File: config.mk
export PLATFORM = ihp-sg13g2
export DESIGN_NAME = tohost_monitor
export DESIGN_NICKNAME = d
export VERILOG_FILES = /design/src/rtl/tohost_monitor_pkg.sv /design/src/rtl/period_toggle.sv /design/src/rtl/tohost_monitor.sv
export SDC_FILE = /design/constraint.sdc
export NUM_CORES = 1
export LEC_CHECK = 0
export ABC_CLOCK_PERIOD_IN_PS = 5800
export BUFFER_PORTS_ARGS = -buffer_cell sg13g2_buf_4
export CORE_AREA = 20 20 184 187
export CTS_BUF_LIST = sg13g2_buf_8
export CTS_CLUSTER_DIAMETER = 80
export DETAILED_ROUTE_END_ITERATION = 16
export DIE_AREA = 0 0 204 207
export PLACE_DENSITY = 0.66
export SLEW_MARGIN = 20
export SYNTH_ARGS = -nofsm -noshare
export SYNTH_HDL_FRONTEND = slang
export SYNTH_SLANG_ARGS = --single-unit
File: constraint.sdc
create_clock -name CLK -period 5.8 [get_ports CLK]
set_clock_uncertainty 0.15 [all_clocks]
set_input_delay 0 -clock CLK [delete_from_list [all_inputs] [get_ports CLK]]
set_output_delay 0 -clock CLK [all_outputs]
set_load 0.05 [all_outputs]
File: src/rtl/tohost_monitor_pkg.sv
// Shared definitions for the tohost completion monitor.
// Holds the monitor state encoding and the default constants used by
// tohost_monitor and its display-phase timer period_toggle.
package tohost_monitor_pkg;

   // RUN: counting cycles, SETTLE: filtering a candidate, DONE: result latched
   typedef enum logic [1:0] {
      RUN    = 2'd0,
      SETTLE = 2'd1,
      DONE   = 2'd2
   } mon_state_t;

   // tohost value that means the test passed
   localparam logic [31:0] PASS_CODE_DEFAULT = 32'h0000_0001;

   // cycle counter sticks here instead of wrapping
   localparam logic [31:0] CYCLES_SAT = 32'hFFFF_FFFF;

   // two seconds per display phase at 25 MHz
   localparam int unsigned TOGGLE_CYCLES_DEFAULT = 50_000_000;

endpackage

File: src/rtl/period_toggle.sv
// Display phase timer for the tohost monitor.
// While enabled, counts PERIOD clocks per phase and flips show_o at the end
// of each phase. While disabled, or in reset, it sits at count 0, show_o 0,
// so every enable starts with a full phase of show_o=0.
// Ports:
//    clk_i   core clock
//    rst_i   asynchronous active-high reset
//    en_i    count enable (monitor is in DONE)
//    show_o  current phase, 1 = cycle count is on the display
module period_toggle
   import tohost_monitor_pkg::*;
#(
   parameter int unsigned PERIOD = TOGGLE_CYCLES_DEFAULT
) (
   input  logic clk_i,
   input  logic rst_i,
   input  logic en_i,
   output logic show_o
);

   // PERIOD of 1 still needs a one-bit counter that stays at 0
   localparam int unsigned TW = (PERIOD > 1) ? $clog2(PERIOD) : 1;
   localparam logic [TW-1:0] TLAST = TW'(PERIOD - 1);
   localparam logic [TW-1:0] TONE = TW'(1);

   logic [TW-1:0] tcnt_q;
   logic          show_q;

   // Phase counter: clears whenever the monitor is not in DONE, then wraps
   // at PERIOD-1 and flips the phase on each wrap
   always_ff @(posedge clk_i or posedge rst_i) begin
      if (rst_i) begin
         tcnt_q <= '0;
         show_q <= 1'b0;
      end else if (!en_i) begin
         tcnt_q <= '0;
         show_q <= 1'b0;
      end else if (tcnt_q == TLAST) begin
         tcnt_q <= '0;
         show_q <= ~show_q;
      end else begin
         tcnt_q <= tcnt_q + TONE;
      end
   end

   assign show_o = show_q;

endmodule

File: src/rtl/tohost_monitor.sv
// Test-completion monitor between the core's tohost output and the
// seven-segment display driver.
// Counts core cycles from reset release until tohost goes nonzero, requires
// the nonzero value to be seen STABLE_CYCLES times in a row before accepting
// it, then latches the result until reset and alternates the display word
// between the result and the cycle count.
// Ports:
//    CLK          core clock
//    RST          asynchronous active-high reset
//    tohost       raw tohost word from the core
//    check        display word (0 until a result is latched)
//    done         result latched, sticky until reset
//    pass         done and result equals PASS_CODE
//    fail         done and result differs from PASS_CODE
//    test_num     result[31:1] on fail, else 0
//    show_cycles  1 while check shows the cycle count
module tohost_monitor
   import tohost_monitor_pkg::*;
#(
   parameter int unsigned STABLE_CYCLES = 4,
   parameter int unsigned TOGGLE_CYCLES = TOGGLE_CYCLES_DEFAULT,
   parameter logic [31:0] PASS_CODE     = PASS_CODE_DEFAULT
) (
   input  logic        CLK,
   input  logic        RST,
   input  logic [31:0] tohost,
   output logic [31:0] check,
   output logic        done,
   output logic        pass,
   output logic        fail,
   output logic [30:0] test_num,
   output logic        show_cycles
);

   // scnt never needs to hold more than STABLE_CYCLES-1, but is set to 1
   localparam int unsigned SW = (STABLE_CYCLES > 1) ? $clog2(STABLE_CYCLES) : 1;
   localparam logic [SW-1:0] SLAST = SW'(STABLE_CYCLES - 1);
   localparam logic [SW-1:0] SONE = SW'(1);

   mon_state_t    state_q;
   logic [31:0]   cycles_q;
   logic [31:0]   cycles_d;
   logic [31:0]   cand_q;
   logic [SW-1:0] scnt_q;
   logic [31:0]   result_q;
   logic          show_q;

   // Saturating increment so a hung test still shows all ones, not a wrapped value
   always_comb begin
      cycles_d = (cycles_q == CYCLES_SAT) ? cycles_q : cycles_q + 32'd1;
   end

   // Monitor FSM. Cycles only advance in RUN with tohost idle, so a rejected
   // glitch resumes the count from where it stopped. Any new nonzero value
   // restarts the stability count with that value as the candidate.
   always_ff @(posedge CLK or posedge RST) begin
      if (RST) begin
         state_q  <= RUN;
         cycles_q <= '0;
         cand_q   <= '0;
         scnt_q   <= '0;
         result_q <= '0;
      end else begin
         unique case (state_q)
            RUN: begin
               if (tohost == 32'd0) begin
                  cycles_q <= cycles_d;
               end else begin
                  cand_q <= tohost;
                  scnt_q <= SONE;
                  if (STABLE_CYCLES == 1) begin
                     result_q <= tohost;
                     state_q  <= DONE;
                  end else begin
                     state_q <= SETTLE;
                  end
               end
            end
            SETTLE: begin
               if (tohost == cand_q) begin
                  if (scnt_q == SLAST) begin
                     result_q <= cand_q;
                     state_q  <= DONE;
                  end else begin
                     scnt_q <= scnt_q + SONE;
                  end
               end else if (tohost == 32'd0) begin
                  scnt_q  <= '0;
                  state_q <= RUN;
               end else begin
                  cand_q <= tohost;
                  scnt_q <= SONE;
               end
            end
            DONE: begin
            end
            default: begin
               state_q <= RUN;
            end
         endcase
      end
   end

   period_toggle #(
      .PERIOD (TOGGLE_CYCLES)
   ) u_toggle (
      .clk_i  (CLK),
      .rst_i  (RST),
      .en_i   (state_q == DONE),
      .show_o (show_q)
   );

   // Outputs are pure decode of registered state; tohost never reaches them directly
   assign done        = (state_q == DONE);
   assign pass        = done && (result_q == PASS_CODE);
   assign fail        = done && (result_q != PASS_CODE);
   assign test_num    = fail ? result_q[31:1] : 31'd0;
   assign show_cycles = show_q;
   assign check       = done ? (show_q ? cycles_q : result_q) : 32'd0;

endmodule

* Yosys cells after proc, flatten, opt, wreduce, memory -nomap -nowiden
Index checks and enable logic that the tools add are counted.
Operators by class: bitwise operators 3, equality and inequality tests 14, reduce and logical (&&, ||, !) cells 10, $add $sub $neg 3, muxes and demuxes 19
Operator list (count):
- $mux W32 | 4
- $pmux W32 S2 | 1
- $mux W26 | 2
- $add A32 B1 Y32 const B | 1
- $eq A32 B1 Y1 const B | 1
- $eq A32 B32 Y1 | 1
- $eq A32 B32 Y1 const B | 1
- $logic_not A32 Y1 | 1
- $ne A32 B1 Y1 const B | 1
- $mux W31 | 1
- $add A26 B1 Y26 const B | 1
- $eq A26 B26 Y1 const B | 1
- $mux W2 | 6
- $ne A3 B3 Y1 const B | 3
- $reduce_and A3 Y1 | 3
- $pmux W2 S3 | 1
- $eq A2 B2 Y1 const B | 2
- $ne A2 B2 Y1 const B | 2
- $pmux W2 S2 | 1
- $reduce_and A4 Y1 | 1
- $mux W1 | 3
- $not A1 Y1 | 3
- $add A2 B1 Y2 const B | 1
- $eq A2 B1 Y1 const B | 1
- other kinds (5) | 6
Storage, ports and cells: output and inout port bits 67, bits of input ports 34, word-level logic and storage cells 56, bits in registers 127

* Depth between registers and ports, before layout
Gate-level depths: netlist of the first run.
word-level depth 4, gate-level depth with buffers 8, gate-level depth less buffers 6

* Modules after synthesis
A second synthesis of the first run with hierarchy kept.
Second synthesis, totals: cells, all modules 643, area, all modules 12078.5 um^2
Modules (own cells, without submodules):
- tohost_monitor | area each 9576.4 um^2, cells each 504, instances 1, sequential area each 4898.9 um^2
- period_toggle | area each 2502.1 um^2, cells each 139, instances 1, sequential area each 1322.7 um^2

* Worst setup path before layout of the first run
OpenSTA, ideal clock, no wires.
path type register to register, start register cycles_q[12], end register cycles_q[30], buffers on the path 2, data arrival time 1287 ps, required time 5532 ps, stages on the path, launching flop included 9, setup time 118 ps, setup slack 4245 ps, clock period less this slack 1555 ps, cell sequence dfrbpq_1 > buf_8 > and4_2 > and4_1 > buf_8 > nand4_1 > nor3_2 > nand3_1 > mux2_1
Between the ends: cells in the longest elaborated chain, start to end 3, elaborated cells on any way between the ends 4, those cells by class 1 x add/sub; 1 x eq/ne; 1 x bitwise; 1 x reduce/logical
Ends and longest elaborated chain:
- from (decl) | RTL line tohost_monitor.sv:41 | logic [31:0] cycles_q;
- from (signal assigned) | RTL line tohost_monitor.sv:67 | cycles_q <= cycles_d;
- branches (longest 3 deep; another with $add A32 B1 Y32)
Parallel ways; which one is timed is not known. A chain may end at the register's enable or synchronous reset.

* Final worst setup path of the first run
start register cand_q[3], end register result_q[6]
Between the ends: cells in the longest elaborated chain, start to end 2
Ends and longest elaborated chain:
- from (decl) | RTL line tohost_monitor.sv:43 | logic [31:0] cand_q;
- from (signal assigned) | RTL line tohost_monitor.sv:69 | cand_q <= tohost;
- from (signal assigned) | RTL line tohost_monitor.sv:91 | cand_q <= tohost;
- $eq A32 B32 Y1 | RTL line tohost_monitor.sv:80 | if (tohost == cand_q) begin
- $reduce_and A3 Y1 (no line)
- to (signal assigned) | RTL line tohost_monitor.sv:72 | result_q <= tohost;
- to (signal assigned) | RTL line tohost_monitor.sv:82 | result_q <= cand_q;
- to (decl) | RTL line tohost_monitor.sv:45 | logic [31:0] result_q;
Every way passes these cells.

==> metrics, run 1 <==
status=finished with violations; failing checks=max-fanout violations; Hold Crit Depth=3; Iter 0 DRT Violations=between 150 and 200; first-pass GRT wire length=about 38 mm; CP endpoint kind=flop; DRC violations left=0; most frequent cells in the layout=dfrbpq_1 (127), buf_4 (100), mux2_1 (66), nand2_1 (54), buf_1 (50); relative slew slack=roughly 82%; number of global-route vias before repair=roughly 5400; Avg Cell Area, Syn=approximately 18 um2; register area share after synthesis=52.1%; IO Pins=a little over 100; Buffers on Ports=100; GRT Util Overall=slightly below 8%; CP Cell Sequence=xor2_1 > nor4_1 > nand4_1 > nor2_2 > nand4_1 > buf_1 > buf_1 > mux2_1; leakage power=832 nW; PD cells=between 100 and 150 nW/um2; synth warn=1; maximum root-to-sink buffer count=3; FILL cells=around 1400; grt total ovfl=0; PostCTS Resize Cnt=0; H-Tree Depth=5; R2R cell count=8; Final ANT Viol Nets=0; Worst-Skew Late Latency=around 0.30 ns; Initial Util=between 40% and 50%; setup_tns=0 ns; DR vias/cell=slightly above 6; CP required=around 5.8 ns; Reg clk slew, reported paths=roughly 0.020 ns; DR WL/cell=29.2 um; # hold bufs at CTS=33; Die X-Extent=between 200 and 250 um; Final Max Slew Viols=0; Peak Freq=0.448 GHz; dpl cells=approximately 760; largest net degree at the start of global routing=17; Mapped Cells=roughly 650; Die Span Y=around 210 um; mapped cell area=roughly 12000 um2; Syn Nets=680; Bufs and invs on worst path=2; FF+latch count, synth=127; min Tclk post-route=~2.2 ns; Detailed Place HPWL=roughly 19 mm; clock root buffer=buf_8; Max-Cap Viols=0; Critical Path Fanout Max=8; DRT Wirelength=about 25 mm; ANT cells=0; CP Data Arrival Time=approximately 2.3 ns; final hold viol count=0; via count=~5200; stages on the worst setup path=8; num rows=43; worst-margin pin slew=0.446 ns; GP Congestion=about 0.54; 1st-pass router iterations=4; RSZ-0062 raised after global routing=false; most common cell after layout, fill and taps aside=dfrbpq_1; core region area=roughly 27000 um2; nets=around 880; share of cells above drive strength 1=between 15 and 20%; largest stage delay on the critical path=0.36 ns; final setup fails=0; Die ar.=roughly 42000 um2; Layout area overhead=26.6%; clock buffer count from CTS=49; final std cells w/o fill=841; post-CTS setup buffer count=0; Netlist cell types=29; Worst IR Drop VDD=between 3000 and 4000 uV; final core utilization=between 50% and 60%; pre-CTS setup slack=between 3 and 4 ns; # clock sinks=roughly 130; Tot Pwr=2.16 mW; clock tree from TritonCTS=built; period utilization=roughly two fifths; worst min path class=in -> reg; initial antenna violation count=0; cell with the largest stage delay on the worst path=nand4_1; pins over their fanout limit=1; worst setup margin=between 3 and 4 ns; total number of tap cells=0; CP Class=reg -> reg; crit path launch type=flop; Crit path max-delay family=simple AND/OR/NAND/NOR gates
## registers in the layout, indices dropped and copies added (netlist names)
| signal | cells |
|---|---|
| u_toggle.tcnt_q | 26 |
| u_toggle.show_o | 1 |
| state_q | 2 |
| scnt_q | 2 |
| cycles_q | 32 |
| result_q | 32 |
| cand_q | 32 |
## metal layers
metal	GRT usage, %	routed length, um	vias to the layer above
Metal3	12.2	10800	60
Metal1	-	-	2718
Metal4	0.117	247	2
Metal5	0	4	-
Metal2	19.8	13500	2389
## worst reg2reg max path: cells and delay by family (launching register included)
family        cells  stage delay, ns
xor+xnor          1            0.13
buf+inv           2            0.49
flops             1            0.20
simple gates      4            0.97
mux               1            0.18
## power by group
part           internal (mW)  switching (mW)
combinational         0.0371          0.0284
sequential              1.18         0.00730
clock                  0.617           0.285
## area by class of cell
class,instances,area (um2),share of cell area [%]
clock buffer,49,1160,7.65
clock inverter,1,5.44,0.0360
inverter,17,92.5,0.612
multi-input combinational,464,5280,35.0
sequential,127,6220,41.2
timing repair buffer,183,2350,15.6
## kinds of logic after synthesis
kind of cell | synth area share [%]
xor gates and xnor gates | 10.2
buffers and inverters | 3.62
DFF | 52.1
AOI/OAI and AO/OA | 3.16
muxes | 10.0
and+or+nand+nor | 20.9
## worst paths after layout
kind	startpoint	to	slack, ns
worst max-delay path	cand_q[3]	result_q[6]	3.57
worst min register to register	cycles_q[6]	cycles_q[6]	0.15
min in group asynchronous	RST	result_q[31]	0.31
worst min-delay path	tohost[19]	cand_q[19]	0.14
max in group asynchronous	RST	cycles_q[13]	4.16
worst max register to register	cand_q[3]	result_q[6]	3.57
## synth_stat cells
library cell | n | area, um2
nor2b_1 | 2 | 18.1
nand4_1 | 21 | 229
a21oi_1 | 38 | 345
buf_4 | 1 | 14.5
and4_2 | 1 | 16.3
nor4_1 | 32 | 348
or3_1 | 2 | 25.4
xnor2_1 | 36 | 523
inv_1 | 17 | 92.5
nand2_1 | 54 | 392
o21ai_1 | 2 | 18.1
and4_1 | 6 | 87.1
buf_8 | 2 | 47.2
nand2b_1 | 33 | 299
a221oi_1 | 1 | 14.5
mux2_1 | 66 | 1200
or4_1 | 2 | 29.0
buf_2 | 13 | 118
nand3_1 | 22 | 200
nor2_1 | 43 | 312
buf_1 | 22 | 160
nor2_2 | 1 | 10.9
nor3_2 | 3 | 49.0
xor2_1 | 48 | 697
or2_1 | 3 | 27.2
dfrbpq_1 | 127 | 6220
and3_1 | 3 | 38.1
nor3_1 | 10 | 90.7
and2_1 | 35 | 318
## metrics by stage
step	hold slack, ns	area (um2)
floorplan	-0.0208	11900
global placement	0.0542	13400
detailed placement	0.0558	13400
CTS	0.119	15100
global route	0.109	15100
finish	0.136	15100
Note: power is estimated with default switching activity, not from simulation.
==> run 2: changes to the inputs <==
- ABC_CLOCK_PERIOD_IN_PS: 5800 -> 2120
- clock period: 5.8 -> 2.12 ns (I/O delays scaled with it)
==> run 2 against run 1 <==
Critical endpoint is now test_num[8]. Critical path type is now reg -> out. Final cell count rose by 1.3%. Hold slack worse by 0.0053 ns. Largest cell class unchanged. The flow still finishes with violations (max-fanout violations). Die area stayed put. Core utilization grew 0.35 points. Highest routed layer unchanged. Clock power rose to 2.8 times the previous value. Via count increased by 0.58%.
==> metrics, run 2 (synthesis results as in run 1) <==
status=finished with violations; failing checks=max-fanout violations; Psw=0.900 mW (+180%); DRC violations left=0 (unchanged); pins over their fanout limit=1 (unchanged); worst min path class=in -> reg; Die X-Extent=204 um (unchanged); DR vias/cell=6.10 (-0.72%); Tot Pwr=5.93 mW (+170%); Die Span Y=207 um (unchanged); Detailed Place HPWL=19.5 mm (+0.57%); crit path launch type=flop; most common cell after layout, fill and taps aside=dfrbpq_1; DRT Wirelength=24.8 mm (+1.0%); core region area=26600 um2 (unchanged); Critical Path Fanout Max=8 (unchanged); Worst IR Drop VDD=9270 uV (+180%); nets=887 (+1.3%); share of cells above drive strength 1=18.5% (+0.23 points); largest net degree at the start of global routing=17 (unchanged); Clk pwr share=41.9% (about the same); most frequent cells in the layout=dfrbpq_1 (127), buf_4 (101), mux2_1 (66), buf_1 (58), nand2_1 (54); GRT Util Overall=7.89% (+0.092 points); CP endpoint kind=primary output; PostCTS Resize Cnt=0 (unchanged); Buffers on Ports=100 (unchanged); Reg clk slew, reported paths=0.02 ns (about the same); IO Pins=101 (unchanged); hold slack=0.130 ns (-0.00534 ns); number of global-route vias before repair=5481 (+1.2%); FILL cells=1382 (-0.14%); leakage power=826 nW (-0.67%); worst setup margin=0.232 ns (-3.34 ns); RSZ-0062 raised after global routing=false; # clock sinks=127 (unchanged); Sequential Power Share=55.0% (-0.2 points); 1st-pass router iterations=5 (+1); period utilization=approximately 89%; pre-CTS setup slack=0.269 ns (-3.33 ns); maximum root-to-sink buffer count=3 (unchanged); final setup fails=0 (unchanged); final hold viol count=0 (unchanged); relative slew slack=81.3% (-0.91 points); num rows=43 (unchanged); Die ar.=42200 um2 (unchanged); Initial Util=44.9% (unchanged); PD cells=390 nW/um2 (+170%); via count=5199 (+0.58%); worst-margin pin slew=0.469 ns (+0.0227 ns); launch point of the worst reg-to-reg path=cand_q[30]; setup_tns=0 ns (unchanged); DR WL/cell=29.1 um (-0.30%); grt total ovfl=0 (unchanged); min Tclk post-route=approximately 1.9 ns; ANT cells=0 (unchanged); Switching Fraction=15.2% (+0.32 points); Max-Cap Viols=0 (unchanged); Iter 0 DRT Violations=222 (+27%); Worst-Skew Late Latency=0.30 ns (about the same); H-Tree Depth=5 (unchanged); CP required=1.97 ns (-3.86 ns); Final Max Slew Viols=0 (unchanged); total number of tap cells=0 (unchanged); Peak Freq=roughly 0.53 GHz; top flop regs=cand_q: 32 flops, cycles_q: 32 flops, result_q: 32 flops; CP Class=reg -> out; largest stage delay on the critical path=0.37 ns (about the same); initial antenna violation count=0 (unchanged); hold path startpoint=tohost[27]; CP Data Arrival Time=1.74 ns (-0.52 ns); Power Internal=5.03 mW (+170%); crit path from=result_q[1]; clock root buffer=buf_8; cell with the largest stage delay on the worst path=nor2_1; clock tree from TritonCTS=built; Final ANT Viol Nets=0 (unchanged); Comb power frac=3.1% (about the same); GP Congestion=0.534 (-0.45%); Layout area overhead=27.4%; first-pass GRT wire length=38.4 mm (+0.85%); CP Cell Sequence=nor4_1 > nand4_1 > nor2_1 > nor2_1 > buf_1 > buf_1 > and2_1 > buf_4; clock buffer count from CTS=49 (unchanged)
-- run 2: cell count changes in the layout (fill, tap and decap cells not counted) --
cell | previous run | this run
buf_1 | 50 | 58
inv_1 | 18 | 17
buf_4 | 100 | 101
buf_2 | 0 | 2
inv_2 | 0 | 1
-- run 2: what timing repair did --
| item | in CTS | in global routing |
|---|---|---|
| hold endpoints to repair | 45 | 0 |
| hold buffers | 33 | 0 |
| setup buffers | 0 | 0 |
-- run 2: cell type report --
class / count / area, um2 / share of cell area, %
sequential: 127 / 6220 / 40.9
multi-input combinational: 464 / 5280 / 34.7
timing repair buffer: 194 / 2440 / 16.1
clock buffer: 49 / 1160 / 7.60
inverter: 17 / 94.3 / 0.621
clock inverter: 1 / 5.44 / 0.0358
-- run 2: critical path, delay by kind of cell, from the launching register on --
family                 cells  cell delay, ns
flip-flops                 1            0.24
buffers and inverters      3            0.47
AND/OR/NAND/NOR            5            0.74
-- run 2: stage by stage --
stage                     cells  cell area (um2)  util [%]
after global routing        852            15200      57.2
after global placement      769            13500      50.8
after detailed placement    769            13500      50.8
after CTS                   852            15200      57.2
final                       852            15200      57.2
after floorplan             646            11900         -
-- run 2: final timing paths --
kind,slack [ns],cells past startpoint,endpoint
worst min register to register,0.15,1,cycles_q[6]
worst max-delay path,0.23,8,test_num[8]
max in group asynchronous,0.93,6,result_q[3]
worst max register to register,0.28,8,cand_q[31]
min in group asynchronous,0.19,3,u_toggle.tcnt_q[12]
worst min-delay path,0.13,3,cand_q[27]
-- run 2: per-layer routing --
layer,wire length [um],track usage [%]
Metal5,16,0
Metal4,420,0.117
Metal3,10800,12.4
Metal2,13500,19.9
-- run 2: power groups by stage --
stage	Clock, mW	Combinational (mW)	Sequential [mW]
CTS	2.49	0.183	3.26
global placement	0	0.141	3.29
finish	2.49	0.183	3.26
floorplan	0	0.0674	3.28
detailed placement	0	0.144	3.29
global route	2.61	0.196	3.26
==> run 3: changes to the inputs <==
- ABC_CLOCK_PERIOD_IN_PS: 2120 -> 1600
- CORE_AREA: 20 20 184 187 -> 18 18 182 185
- DIE_AREA: 0 0 204 207 -> 0 0 200 203
- PLACE_DENSITY: 0.66 -> 0.69
- clock period: 2.12 -> 1.6 ns (I/O delays scaled with it)
==> run 3 against run 2 <==
The flow still finishes with violations (max-fanout violations). First-iteration DRC count is 53% higher. Core utilization is 5.2 points higher. Setup slack worse by 0.22 ns. Register-to-register slack worse by 0.27 ns. Cell area is 9.2% higher. Hold slack worse by 0.057 ns. Sequential share of layout area is 3.2 points lower. Count of clock-buffer cells in the layout stayed put. Via count is 9.9% higher. Wire length is 11% higher. Final cell count is 12% higher. Highest routed layer is now Metal4.
==> metrics, run 3 (synthesis results as in run 1) <==
DR WL/cell=28.7 um (-1.2%); Die X-Extent=200 um (-2.0%); Final Max Slew Viols=0 (unchanged); DRC violations left=0 (unchanged); hold slack=0.0734 ns (-0.0568 ns); number of global-route vias before repair=5717 (+4.3%); RSZ-0062 raised after global routing=true; relative slew slack=89.8% (+8.5 points); Worst-Skew Late Latency=0.30 ns (about the same); final std cells w/o fill=954 (+12%); DR vias/cell=5.99 (-1.9%); Iter 0 DRT Violations=340 (+53%); Worst IR Drop VDD=6500 uV (-30%); via count=5712 (+9.9%); Detailed Place HPWL=20.1 mm (+3.5%); Reg clk slew, reported paths=0.02 ns (about the same); first-pass GRT wire length=40.8 mm (+6.4%); worst min path class=in -> reg; Layout area overhead=39.0%; final hold viol count=0 (unchanged); Die Span Y=203 um (-1.9%); Final ANT Viol Nets=0 (unchanged); Max-Cap Viols=0 (unchanged); final setup fails=0 (unchanged); worst-margin pin slew=0.255 ns (-0.214 ns); crit path launch type=flop; CP required=1.63 ns (-0.34 ns); initial antenna violation count=0 (unchanged); FF-to-FF End=result_q[6]; CP Data Arrival Time=1.62 ns (-0.12 ns); FILL cells=1278 (-7.5%); failing checks=max-fanout violations; # clock sinks=127 (unchanged); most common cell after layout, fill and taps aside=buf_1; DRT Wirelength=27.4 mm (+11%); most frequent cells in the layout=buf_1 (125), dfrbpq_1 (106), buf_4 (103), buf_8 (67), mux2_1 (66); grt total ovfl=0 (unchanged); total number of tap cells=0 (unchanged); share of cells above drive strength 1=25.4% (+6.8 points); num rows=43 (unchanged); PD cells=475 nW/um2 (+22%); final core utilization=62.4% (+5.2 points); nets=989 (+11%); Peak Freq=0.629 GHz; leakage power=768 nW (-7.1%); CP Class=reg -> reg; clock tree from TritonCTS=built; clock root buffer=buf_8; core region area=26600 um2 (unchanged); 1st-pass router iterations=4 (-1); R2R cell count=8 (unchanged); CP endpoint kind=flop; launch point of the worst reg-to-reg path=cand_q[3]; GRT Util Overall=8.75% (+0.86 points); pins over their fanout limit=1 (unchanged); FF-to-FF setup slack=0.009 ns (-0.27 ns); min Tclk post-route=between 1.5 and 2 ns; Placed Area=14100 um2 (+4.6%); clock buffer count from CTS=49 (unchanged); Initial Util=44.9% (unchanged); maximum root-to-sink buffer count=3 (unchanged); post-route design area=16600 um2 (+9.2%); IO Pins=101 (unchanged); end of the critical path=result_q[6]; period utilization=a little under 100%; Die ar.=40600 um2 (-3.9%); ANT cells=0 (unchanged); status=finished with violations; top flop regs=cand_q: 32 flops, cycles_q: 32 flops, result_q: 32 flops; crit path from=cand_q[3]; dpl cells=838 (+9.0%); Buffers on Ports=100 (unchanged); largest net degree at the start of global routing=17 (unchanged); H-Tree Depth=5 (unchanged); Critical Path Fanout Max=8 (unchanged); GP Congestion=0.522 (-2.4%)
run 3: changes by cell type in the layout (fill, tap and decap cells not counted), sizes merged:
| cell | change |
|---|---|
| buf | +102 |
run 3: cell type report:
type	count	area [um2]	area share, %
repair buffers	296	3560	21.4
flip-flops and latches	127	6260	37.7
multi-input cells	464	5530	33.3
inverters	17	94.3	0.568
clock inverters	1	5.44	0.0328
clock buffers	49	1160	6.96
run 3: worst min-delay path by stage:
| stage | from | to | slack [ns] | cells past startpoint |
|---|---|---|---|---|
| floorplan | tohost[17] | cand_q[17] | -0.02 | 1 |
| global placement | tohost[19] | cand_q[19] | 0.05 | 2 |
| detailed placement | tohost[12] | cand_q[12] | 0.06 | 2 |
| CTS | tohost[25] | scnt_q[1] | 0.04 | 8 |
| global route | tohost[25] | scnt_q[1] | 0.08 | 8 |
| finish | tohost[25] | scnt_q[1] | 0.07 | 8 |
run 3: layer usage:
layer   part of all wire (%)  track usage, %  wire (um)  vias up
Metal5                     0               0          0        -
Metal4                   4.0           0.192       1090        0
Metal3                    42            13.4      11400      158
Metal2                    55            22.3      14900     2610
Metal1                     -               -          -     2944
run 3: what timing repair did:
item | in CTS | in global routing
pin swaps | 7 | 34
endpoints found under the setup margin | 95 | 149
endpoints found under the hold margin | 37 | 0
setup buffers | 5 | 29
hold buffers | 33 | 0
resized for setup | 25 | 61
run 3: critical path, cell delays in order, from the launching register on:
cell and delay, ns:
dfrbpq_2 0.19, xor2_1 0.12, nor4_2 0.23, nand4_1 0.16, nor2_2 0.10, nand4_1 0.15, buf_4 0.15, buf_16 0.09
mux2_1 0.13
run 3: where the power goes:
group	switching [mW]	total (mW)	internal, mW
logic	0.139	0.288	0.149
registers	0.0167	4.31	4.30
clock network	1.04	3.28	2.24
run 3: stage by stage:
stage	TNS [ns]	worst slack, ns	power, mW
after floorplan	0	0.0447	4.44
after global placement	-2.65	-0.0930	4.56
after detailed placement	-3.96	-0.106	4.57
after CTS	0	0.000976	7.88
after global routing	-4.03	-0.0937	8.08
final	0	0.00949	7.88
